==> config.mk <==
export PLATFORM = asap7
export DESIGN_NAME = sr_latch_driver
export DESIGN_NICKNAME = d
export VERILOG_FILES = /design/src/rtl/sr_pkg.sv /design/src/rtl/sr_dcount.sv /design/src/rtl/sr_latch_driver.sv
export SDC_FILE = /design/constraint.sdc
export NUM_CORES = 1
export LEC_CHECK = 0
export BUFFER_PORTS_ARGS = -buffer_cell BUFx2_ASAP7_75t_R
export CAP_MARGIN = 5
export CORE_MARGIN = 1
export CORE_UTILIZATION = 55
export CORNER = BC
export CTS_BUF_LIST = BUFx16f_ASAP7_75t_R
export DETAILED_ROUTE_END_ITERATION = 8
export MAX_ROUTING_LAYER = M5
export PLACE_DENSITY = 0.79
export SYNTH_ARGS = -nofsm -noshare
export SYNTH_HDL_FRONTEND = slang
export SYNTH_SLANG_ARGS = --single-unit
==> constraint.sdc <==
# times in ps, capacitances in fF
create_clock -name clk -period 200 [get_ports clk]
set_clock_uncertainty 5 [all_clocks]
set_input_delay 10 -clock clk [delete_from_list [all_inputs] [get_ports clk]]
set_output_delay 10 -clock clk [all_outputs]
set_load 2 [all_outputs]
==> src/rtl/sr_pkg.sv <==
// Shared types and default timing constants for the sr_latch driver slice.
//   state_e : driver FSM states (IDLE, PULSE, GAP)
//   cmd_e   : command kind; value equals the latch state it produces
package sr_pkg;

   typedef enum logic [1:0] {
      IDLE  = 2'd0,
      PULSE = 2'd1,
      GAP   = 2'd2
   } state_e;

   typedef enum logic {
      CMD_RST = 1'b0,
      CMD_SET = 1'b1
   } cmd_e;

   localparam int unsigned DEF_PULSE_CYC = 2;
   localparam int unsigned DEF_GAP_CYC   = 1;

endpackage

==> src/rtl/sr_dcount.sv <==
// Loadable down-counter with zero flag; shared between pulse and gap timing.
// Ports:
//   clk, rst  : clock and asynchronous active-high reset
//   load      : load load_val this edge (takes priority over dec)
//   load_val  : value to load
//   dec       : decrement this edge; holds at zero
//   cnt       : current count
//   zero      : cnt == 0
module sr_dcount #(
   parameter int unsigned CW = 4
) (
   input  logic          clk,
   input  logic          rst,
   input  logic          load,
   input  logic [CW-1:0] load_val,
   input  logic          dec,
   output logic [CW-1:0] cnt,
   output logic          zero
);

   logic [CW-1:0] cnt_q;

   always_ff @(posedge clk or posedge rst) begin
      if (rst) begin
         cnt_q <= '0;
      end else if (load) begin
         cnt_q <= load_val;
      end else if (dec && (cnt_q != '0)) begin
         cnt_q <= cnt_q - 1'b1;
      end
   end

   assign cnt  = cnt_q;
   assign zero = (cnt_q == '0);

endmodule

==> src/rtl/sr_latch_driver.sv <==
// Sequencer in front of sr_latch: turns level set/reset requests into
// mutually exclusive, fixed-width S/R pulses followed by dead time, then
// compares the fed-back latch output with the expected state.
// Ports:
//   clk, rst        : clock and asynchronous active-high reset
//   set_req/rst_req : level requests, sampled only in IDLE, held until ack
//   q_fb            : latch Q fed back (same clock domain)
//   S, R            : registered latch drives, never both high
//   busy            : high in PULSE and GAP
//   ack             : one cycle, first GAP cycle of a command
//   conflict        : one cycle, both requests seen in IDLE (reset wins)
//   mismatch        : one cycle after GAP when q_fb != q_exp
//   q_exp, q_valid  : expected latch state and whether it is known yet
module sr_latch_driver
   import sr_pkg::*;
#(
   parameter int unsigned PULSE_CYC = DEF_PULSE_CYC,
   parameter int unsigned GAP_CYC   = DEF_GAP_CYC,
   parameter int unsigned CW        = 4
) (
   input  logic clk,
   input  logic rst,
   input  logic set_req,
   input  logic rst_req,
   input  logic q_fb,
   output logic S,
   output logic R,
   output logic busy,
   output logic ack,
   output logic conflict,
   output logic mismatch,
   output logic q_exp,
   output logic q_valid
);

   localparam logic [CW-1:0] PulseLoad = CW'(PULSE_CYC - 1);
   localparam logic [CW-1:0] GapLoad   = CW'(GAP_CYC - 1);

   state_e state_q, state_d;
   cmd_e   cmd_q, cmd_d;

   logic          cnt_load, cnt_dec, cnt_zero;
   logic [CW-1:0] cnt_val, cnt;

   logic s_q, s_d, r_q, r_d, busy_q, busy_d, ack_q, ack_d;
   logic conflict_q, conflict_d, mismatch_q, mismatch_d;
   logic q_exp_q, q_exp_d, q_valid_q, q_valid_d;

   sr_dcount #(
      .CW (CW)
   ) u_dcount (
      .clk      (clk),
      .rst      (rst),
      .load     (cnt_load),
      .load_val (cnt_val),
      .dec      (cnt_dec),
      .cnt      (cnt),
      .zero     (cnt_zero)
   );

   // State and output registers
   always_ff @(posedge clk or posedge rst) begin
      if (rst) begin
         state_q    <= IDLE;
         cmd_q      <= CMD_RST;
         s_q        <= 1'b0;
         r_q        <= 1'b0;
         busy_q     <= 1'b0;
         ack_q      <= 1'b0;
         conflict_q <= 1'b0;
         mismatch_q <= 1'b0;
         q_exp_q    <= 1'b0;
         q_valid_q  <= 1'b0;
      end else begin
         state_q    <= state_d;
         cmd_q      <= cmd_d;
         s_q        <= s_d;
         r_q        <= r_d;
         busy_q     <= busy_d;
         ack_q      <= ack_d;
         conflict_q <= conflict_d;
         mismatch_q <= mismatch_d;
         q_exp_q    <= q_exp_d;
         q_valid_q  <= q_valid_d;
      end
   end

   // Next state and counter control
   always_comb begin
      state_d  = state_q;
      cmd_d    = cmd_q;
      cnt_load = 1'b0;
      cnt_val  = '0;
      cnt_dec  = 1'b0;
      unique case (state_q)
         IDLE: begin
            // Reset has priority over set
            if (rst_req) begin
               state_d  = PULSE;
               cmd_d    = CMD_RST;
               cnt_load = 1'b1;
               cnt_val  = PulseLoad;
            end else if (set_req) begin
               state_d  = PULSE;
               cmd_d    = CMD_SET;
               cnt_load = 1'b1;
               cnt_val  = PulseLoad;
            end
         end
         PULSE: begin
            if (cnt_zero) begin
               state_d  = GAP;
               cnt_load = 1'b1;
               cnt_val  = GapLoad;
            end else begin
               cnt_dec = 1'b1;
            end
         end
         GAP: begin
            if (cnt_zero) begin
               state_d = IDLE;
            end else begin
               cnt_dec = 1'b1;
            end
         end
         default: state_d = IDLE;
      endcase
   end

   // Registered outputs derived from the upcoming state so they align with it
   always_comb begin
      s_d        = (state_d == PULSE) && (cmd_d == CMD_SET);
      r_d        = (state_d == PULSE) && (cmd_d == CMD_RST);
      busy_d     = (state_d != IDLE);
      ack_d      = (state_q == PULSE) && (state_d == GAP);
      conflict_d = (state_q == IDLE) && set_req && rst_req;
      mismatch_d = (state_q == GAP) && (state_d == IDLE) && (q_fb != q_exp_q);
      q_exp_d    = ack_d ? logic'(cmd_q) : q_exp_q;
      q_valid_d  = q_valid_q | ack_d;
   end

   assign S        = s_q;
   assign R        = r_q;
   assign busy     = busy_q;
   assign ack      = ack_q;
   assign conflict = conflict_q;
   assign mismatch = mismatch_q;
   assign q_exp    = q_exp_q;
   assign q_valid  = q_valid_q;

endmodule

==> impl_metrics.py, run 1 <==
metrics = {
    "status": {
        "status": "finished, final reports clean",
    },
    "worst_setup_path": {
        "worstSetupPathType": "register to register",
        "startpoint": "state_q[1]",
        "worstSetupEndpointType": "register",
        "worst_r2r_path_depth": 3,
        "max_stage_delay_ps": 61,
        "crit_path_top_delay_cell": "DFFASRHQNx1",
        "critical_path.top_delay_family": "compound AO/OA/AOI/OAI gates",
        "crit_buf_inv": 0,
        "rrSetupSlack_ps": 34,
        "r2r_start": "state_q[1]",
        "critPathArrivalTime_ps": 176,
        "path_depth": 3,
        "required_ps": 209,
        "r2r-end": "u_dcount.cnt[2]",
        "crit_chain": "OA211x2, AOI21x1, AO32x2",
        "crit_fanout": 8,
        "worstSetupStartpointType": "register",
        "worstSetupEndpoint": "u_dcount.cnt[2]",
    },
    "die": {
        "core_um2": 18.9,
        "die_w_um": 6.44,
        "ios": 13,
        "initial_core_util_pct": 57.3,
        "die_h_um": 6.44,
        "dieArea_um2": 41.4,
        "num_rows": 16,
    },
    "clock_tree": {
        "cts_buffers": 3,
        "clk_pin_slew_ps": 7,
        "clkLatencyLatePin_ps": 28,
        "cts_sinks": 15,
        "root_buffer": "BUFx16f",
        "tritoncts": "done",
        "cts.path.max_buffers": 2,
        "ctsHtreeMaxLevel": 1,
    },
    "drt": {
        "ant_nets": 0,
        "route.detailed.drc": 0,
        "first_iter_violations": 2,
        "drt-total-wl_um": 163,
        "wire_per_inst_um": 1.26,
        "num_vias": 680,
        "drtPass1Iterations": 2,
        "vias_per_cell": 5.27,
        "wl_m3_um": 87,
        "m2_length_um": 55,
        "route.m4.wl_um": 12,
    },
    "sta": {
        "slew_headroom_pct": 72.5,
        "fmax_mhz": 6010,
        "slew_violations": 0,
        "finalSetupViolCount": 0,
        "worst_slew_pin_slew_ps": 88.1,
        "period_share_pct": 83.2,
        "finalHoldViolCount": 0,
        "grt_setup_unrepaired": "false",
        "post-route-min-period_ps": 166,
        "setup_tns_ps": 0,
    },
    "global_route": {
        "grt_use_total_pct": 7.21,
        "grt_first_pass_wirelength_um": 274,
        "grt_max_degree": 16,
        "grt-ovfl-total": 0,
        "grt_pass1_vias": 649,
    },
    "synth": {
        "yosys.area_share.adder_pct": 0,
        "synth_comb_area_leader": "compound AO/OA/AOI/OAI gates",
        "yosys_warnings": 1,
        "synth_top_area_share_pct": 52.6,
        "yosys.area_share.simple_pct": 16.7,
        "synthesis.area_um2": 10.8,
        "yosysMostFrequentCell": "DFFASRHQNx1",
        "yosys.area_share.xor_xnor_pct": 2.96,
        "postSynthAreaPerCell_um2": 0.159,
        "synth-seq-cells": 15,
        "synth_compound_area_share_pct": 17.0,
        "synth_top_cell_by_area": "DFFASRHQNx1",
        "synth.distinct_cells": 24,
        "synth-main-ff-cell": "DFFASRHQNx1",
        "synth_area_leaders": "DFFASRHQNx1, AOI21x1, INVx1",
        "synthTopCellsByCount": "DFFASRHQNx1, INVx1, AOI21x1",
        "synthCells": 68,
        "ys_seq_area_share_pct": 52.6,
        "async_flop_share_pct": 100,
    },
    "power_and_ir_drop": {
        "switching_share_pct": 34.9,
        "pwr-share-seq_pct": 30.9,
        "power_density_nw_per_um2": 42800,
        "p_int_mw": 0.389,
        "finalPower_mw": 0.598,
        "pwr-share-clk_pct": 30.9,
        "ir_worst_vdd_v": 0.0139,
        "switchingPower_mw": 0.209,
        "combPwrFrac_pct": 38.2,
        "power.leakage_nw": 6.44,
    },
    "cells_and_area": {
        "drive_gt1_share_pct": 35.1,
        "area_growth_syn_to_layout_pct": 29.2,
        "diodes": 0,
        "largest_reg_flops": 4,
        "nNetsFinal": 103,
    },
    "placed_design": {
        "port-buffer-count": 12,
        "place_congestion": 0.514,
        "dp_hpwl_um": 125,
    },
    "worst_hold_path": {
        "hold_depth": 3,
        "hp-class": "input pin to register",
    },
    "run": {
        "max_cap_viol_count": 0,
    },
}
==> placed cells by master (no fill, tap or decap), drive strengths merged, types with 2 or more instances in the layout <==
master | Yosys | final
AND2 | 4 | 4
AND3 | 3 | 3
AND4 | 3 | 3
AO21 | 4 | 4
AOI21 | 5 | 5
BUF | 3 | 17
DFFASRHQN | 15 | 15
INV | 15 | 16
NAND2 | 4 | 4
NAND3 | 2 | 2
TIEHI | 1 | 15
==> worst min path at each step <==
stage            start  slack (ps)       end
3_5_place_dp   set_req          25  conflict
3_3_place_gp   set_req          24  conflict
5_1_grt           q_fb           5  mismatch
6_report          q_fb           6  mismatch
4_1_cts           q_fb           5  mismatch
2_1_floorplan  set_req           7  conflict
==> repair_timing <==
action,4_1_cts,5_1_grt
hold buffers,2,0
hold endpoints to repair,16,0
resized for setup,0,0
setup buffers,0,0
endpoints found under the setup margin,0,0
==> through the flow <==
stage	instance area (um2)	worst slack [ps]	hold slack (ps)	utilization [%]	instances
floorplan	11.4	54.0	7.27	-	82
global placement	12.8	39.3	23.8	67.9	123
detailed placement	12.8	36.6	24.6	67.9	123
CTS	14.0	35.0	5.47	74.0	129
global route	14.0	31.2	5.38	74.0	129
finish	14.0	33.6	5.53	74.0	129
==> power groups by stage <==
stage / sequential (mW) / clock, mW / combinational, mW
CTS: 0.184 / 0.186 / 0.229
global route: 0.187 / 0.191 / 0.239
finish: 0.185 / 0.185 / 0.228
global placement: 0.185 / 0 / 0.224
floorplan: 0.164 / 0 / 0.234
detailed placement: 0.186 / 0 / 0.228
==> tightest hold or removal path, cell delays in order <==
cell     delay [ps]
BUFx2            10
XNOR2x2          17
AND3x1           12
==> final cells by class <==
cell class | count | area (um2)
clock buffer | 3 | 0.962
clock inverter | 1 | 0.0437
fill | 95 | 4.91
inverter | 15 | 0.714
multi-input combinational | 34 | 3.97
sequential | 15 | 5.69
tap | 32 | 0.933
tie | 15 | 0.656
timing repair buffer | 14 | 1.02
==> routing by layer <==
metal  vias up  track usage, %  share of wire [%]
M7           -               -                  0
M6           0               -                  0
M5           0            3.62                4.3
M4          14            2.42                7.4
M3          38            10.9                 53
M2         368            10.3                 34
M1         260               -                  -
==> logic make-up after synthesis <==
kind of cell	Yosys count
and+or+nand+nor	18
buffers and inverters	18
DFF	15
AOI/OAI and AO/OA	14
xor gates and xnor gates	2
other	1
No activity file was read; power rests on OpenSTA's default activity.
==> inputs of run 2 (changes only) <==
Settings changed: CORE_UTILIZATION 55 to 49, PLACE_DENSITY 0.79 to 0.74.
Clock period 200 ps to 140 ps, I/O delays scaled along.
==> run 2 against run 1 <==
Effect of this change: the run now ends with negative setup slack unresolved; cell area is 13% higher; clock-buffer cell count stayed put; sequential power is 30% higher; total power is 68% higher; first-iteration DRC count grew to 6.0 times the previous value; critical path depth is 1 higher; critical endpoint is now u_dcount.cnt[0]; largest cell class unchanged; highest routed layer unchanged.
==> impl_metrics.py, run 2 (synthesis results as in run 1) <==
metrics = {
    "clock_tree": {
        "clk_pin_slew_ps": 7,
        "tritoncts": "done",
        "cts_sinks": 15,
        "root_buffer": "BUFx16f",
        "ctsHtreeMaxLevel": 1,
        "cts_buffers": 3,
        "clkLatencyLatePin_ps": 28,
        "cts.path.max_buffers": 2,
    },
    "power_and_ir_drop": {
        "p_int_mw": 0.663,
        "combPwrFrac_pct": 49.6,
        "power_density_nw_per_um2": 63500,
        "pwr-share-seq_pct": 23.8,
        "ir_worst_vdd_v": 0.0208,
        "switching_share_pct": 34.2,
        "power.leakage_nw": 8.31,
        "switchingPower_mw": 0.344,
        "finalPower_mw": 1.01,
        "pwr-share-clk_pct": 26.6,
    },
    "drt": {
        "ant_nets": 0,
        "wire_per_inst_um": 1.24,
        "route.detailed.drc": 0,
        "first_iter_violations": 12,
        "drt-total-wl_um": 181,
        "num_vias": 745,
        "vias_per_cell": 5.10,
        "drtPass1Iterations": 2,
    },
    "die": {
        "initial_core_util_pct": 50.8,
        "dieArea_um2": 44.9,
        "core_um2": 21.3,
        "die_w_um": 6.70,
        "die_h_um": 6.70,
        "ios": 13,
        "num_rows": 17,
    },
    "sta": {
        "layout_setup_ws_ps": -3.49,
        "grt_setup_unrepaired": "true",
        "period_share_pct": 102,
        "setup_tns_ps": -9.27,
        "fmax_mhz": 6970,
        "slew_headroom_pct": 72.5,
        "post-route-min-period_ps": 143,
        "worst_slew_pin_slew_ps": 87.9,
        "finalSetupViolCount": 4,
        "finalHoldViolCount": 0,
        "slew_violations": 0,
    },
    "global_route": {
        "grt-ovfl-total": 0,
        "m3_usage_pct": 11.7,
        "grt.busiest_layer": "M3",
        "grt_use_m4_pct": 2.62,
        "grt_pass1_vias": 752,
        "gr-usage-m2_pct": 10.8,
        "grt_first_pass_wirelength_um": 306,
        "grt_use_total_pct": 7.30,
        "grt_max_degree": 16,
    },
    "worst_setup_path": {
        "worstSetupPathType": "register to register",
        "worstSetupStartpointType": "register",
        "crit_fanout": 6,
        "worstSetupEndpointType": "register",
        "critPathArrivalTime_ps": 152,
        "required_ps": 149,
    },
    "cells_and_area": {
        "largest_reg_flops": 4,
        "area_growth_syn_to_layout_pct": 46.6,
        "fin_cells": 146,
        "final_util_pct": 74.4,
        "nNetsFinal": 118,
        "diodes": 0,
        "drive_gt1_share_pct": 49.1,
        "layout_common_cells": "DFFASRHQNx1, TIEHIx1, BUFx2, BUFx3, INVx1",
    },
    "placed_design": {
        "port-buffer-count": 12,
        "numPlacedInstances": 139,
        "dp_hpwl_um": 134,
        "place_congestion": 0.528,
    },
    "status": {
        "status": "finished, violations left",
        "violations": "negative setup slack",
    },
    "worst_hold_path": {
        "hp-class": "input pin to register",
    },
    "run": {
        "max_cap_viol_count": 0,
    },
}
## run 2: critical path: stages (launching register included)
cell and delay, ps:
DFFASRHQNx1 41, BUFx6f 17, XOR2x2 30, AND2x2 17, AO211x2 20
## run 2: path summary, 6_finish.rpt
| kind | start | slack [ps] | cells past startpoint | to |
|---|---|---|---|---|
| max in group asynchronous | rst | 109 | 3 | cmd_q |
| worst min-delay path | rst_req | 3 | 3 | cmd_q |
| min in group asynchronous | rst | 6 | 3 | busy |
| worst min register to register | q_valid | 33 | 1 | q_valid |
| worst max-delay path | state_q[1] | -3 | 4 | u_dcount.cnt[0] |
| worst max register to register | state_q[1] | -3 | 4 | u_dcount.cnt[0] |
## run 2: power groups by stage
stage	Sequential, mW	Clock [mW]	Combinational [mW]
after floorplan	0.234	0	0.338
after global placement	0.241	0	0.457
after detailed placement	0.242	0	0.461
after CTS	0.240	0.269	0.470
after global routing	0.243	0.278	0.519
final	0.240	0.268	0.499
## run 2: per-layer routing
layer  share of wire (%)  wire length, um
M7                     0                0
M6                     0                0
M5                   4.4                8
M4                   8.3               15
M3                    54               98
M2                    32               58
## run 2: repair_timing
action | 4_1_cts | 5_1_grt
endpoints found under the hold margin | 16 | 0
hold buffers | 2 | 0
setup buffers | 1 | 0
gates cloned | 0 | 0
setup endpoints to repair | 4 | 7
resized for setup | 0 | 7
pin swaps | 2 | 4
## run 2: cell type report
type	instances	area, um2
tie cells	15	0.656
fillers	113	5.45
well taps	34	0.991
multi-input cells	34	4.34
flip-flops and latches	15	5.69
inverters	15	0.744
clock buffers	3	0.962
repair buffers	29	2.42
clock inverters	1	0.0583
## run 2: metrics by stage
stage | setup slack, ps | hold slack (ps) | cell area [um2]
floorplan | -4.07 | 4.27 | 11.5
detailed placement | -2.93 | 20.9 | 14.2
global placement | -1.62 | 20.5 | 14.2
global route | -4.98 | 4.10 | 15.9
CTS | -3.09 | 3.93 | 15.4
finish | -3.49 | 3.21 | 15.9
==> inputs of run 3 (changes only) <==
Settings changed: CORE_UTILIZATION 49 to 55, PLACE_DENSITY 0.74 to 0.79.
Clock period 140 ps to 180 ps, I/O delays scaled along.
==> run 3 against run 2 <==
Effect of this change: worst setup slack gained 26 ps; maximum frequency shrank 8.7%; die area shrank 7.7%; largest cell class unchanged; the flow now finishes without violations; clock power shrank 24%; sequential share of layout area grew 3.8 points; first-iteration DRC count shrank 33%; total power shrank 33%.
==> impl_metrics.py, run 3 (synthesis results as in run 1) <==
metrics = {
    "cells_and_area": {
        "layout_common_cells": "DFFASRHQNx1, TIEHIx1, INVx1, BUFx2, AOI21x1",
        "final_design_area_no_fill_um2": 14.3,
        "fin_cells": 133,
        "largest_reg_flops": 4,
        "area_growth_syn_to_layout_pct": 32.5,
        "drive_gt1_share_pct": 37.6,
        "nNetsFinal": 107,
        "diodes": 0,
    },
    "die": {
        "core_um2": 18.9,
        "dieArea_um2": 41.4,
        "ios": 13,
        "die_w_um": 6.44,
        "initial_core_util_pct": 57.3,
        "num_rows": 16,
        "die_h_um": 6.44,
    },
    "sta": {
        "setup_tns_ps": 0,
        "layout_setup_ws_ps": 22.8,
        "period_share_pct": 87.3,
        "grt_setup_unrepaired": "false",
        "post-route-min-period_ps": 157,
        "worst_slew_pin_slew_ps": 89.2,
        "slew_headroom_pct": 72.1,
        "holdWs_ps": 5.09,
        "finalHoldViolCount": 0,
        "slew_violations": 0,
        "finalSetupViolCount": 0,
        "fmax_mhz": 6360,
    },
    "power_and_ir_drop": {
        "power.leakage_nw": 6.83,
        "combPwrFrac_pct": 41.9,
        "switching_share_pct": 34.3,
        "power_density_nw_per_um2": 47400,
        "switchingPower_mw": 0.233,
        "pwr-share-clk_pct": 30.2,
        "ir_worst_vdd_v": 0.0160,
        "p_int_mw": 0.446,
        "pwr-share-seq_pct": 27.9,
    },
    "worst_setup_path": {
        "critPathArrivalTime_ps": 167,
        "r2r_start": "state_q[1]",
        "worstSetupEndpointType": "register",
        "worstSetupStartpointType": "register",
        "r2r-end": "u_dcount.cnt[2]",
        "crit_fanout": 6,
        "crit_path_top_delay_cell": "DFFASRHQNx1",
        "worst_r2r_path_depth": 3,
        "required_ps": 189,
        "worstSetupPathType": "register to register",
        "rrSetupSlack_ps": 23,
        "max_stage_delay_ps": 57,
        "critical_path.top_delay_family": "compound AO/OA/AOI/OAI gates",
        "crit_chain": "OA211x2, AOI21x1, AO32x2",
        "crit_buf_inv": 0,
    },
    "drt": {
        "drt-total-wl_um": 155,
        "vias_per_cell": 4.96,
        "route.detailed.drc": 0,
        "wire_per_inst_um": 1.17,
        "ant_nets": 0,
        "first_iter_violations": 8,
        "drtPass1Iterations": 2,
        "num_vias": 660,
    },
    "placed_design": {
        "dpl_worst_slack_ps": 25.5,
        "numPlacedInstances": 127,
        "dp_hpwl_um": 119,
        "port-buffer-count": 12,
        "place_congestion": 0.532,
        "dpl-instance-area_um2": 13.2,
    },
    "clock_tree": {
        "root_buffer": "BUFx16f",
        "tritoncts": "done",
        "cts_sinks": 15,
        "ctsHtreeMaxLevel": 1,
        "clk_pin_slew_ps": 7,
        "cts_buffers": 3,
        "cts.path.max_buffers": 2,
        "post_cts.repair.setup_buffers": 0,
        "clkLatencyLatePin_ps": 28,
    },
    "worst_hold_path": {
        "hp-start": "q_fb",
        "hold_end": "mismatch",
        "hp-class": "input pin to register",
        "hold_depth": 3,
    },
    "global_route": {
        "grt_max_degree": 16,
        "grt_use_total_pct": 6.99,
        "grt-ovfl-total": 0,
        "grt_first_pass_wirelength_um": 275,
        "grt_pass1_vias": 651,
    },
    "status": {
        "status": "finished, final reports clean",
    },
    "run": {
        "max_cap_viol_count": 0,
    },
}
run 3: cell count changes in the layout (fill, tap and decap cells not counted), sizes merged:
cell and delta:
BUF -11
run 3: worst max-delay path by stage:
stage / cells after the start / startpoint / to
3_5_place_dp: 3 / state_q[1] / u_dcount.cnt[2]
4_1_cts: 3 / state_q[1] / u_dcount.cnt[2]
2_1_floorplan: 4 / state_q[1] / u_dcount.cnt[0]
6_report: 3 / state_q[1] / u_dcount.cnt[2]
5_1_grt: 3 / state_q[1] / u_dcount.cnt[2]
3_3_place_gp: 3 / state_q[1] / u_dcount.cnt[2]
run 3: power groups by stage:
stage | Combinational [mW] | Sequential [mW] | Clock, mW
after floorplan | 0.260 | 0.182 | 0
after global placement | 0.282 | 0.190 | 0
after detailed placement | 0.284 | 0.191 | 0
after CTS | 0.286 | 0.190 | 0.206
after global routing | 0.299 | 0.192 | 0.212
final | 0.285 | 0.190 | 0.205
run 3: cell type report:
class,instances,area [um2]
clock buffer,3,0.962
timing repair buffer,18,1.37
fill,83,4.56
tie,15,0.656
clock inverter,1,0.0437
tap,32,0.933
sequential,15,5.69
inverter,15,0.714
multi-input combinational,34,3.97
run 3: routing by layer:
layer  global-route usage [%]  wire (um)  vias to the layer above
M7                          -          0                        -
M6                          -          0                        0
M5                       2.69          5                        0
M4                       2.22         11                       14
M3                       10.4         80                       30
M2                       11.1         58                      348
M1                          -          -                      268
run 3: stage by stage:
stage,utilization (%),power (mW)
4_1_cts,75.8,0.682
6_report,75.8,0.679
3_3_place_gp,69.8,0.472
3_5_place_dp,69.8,0.475
2_1_floorplan,-,0.442
5_1_grt,75.8,0.702
run 3: what timing repair did:
item,4_1_cts,5_1_grt
endpoints found under the hold margin,16,0
resized for setup,0,0
hold buffers,2,0
run 3: worst min-delay path: stages:
cell and delay [ps]:
BUFx2 11, XNOR2x2 17, AND3x1 12
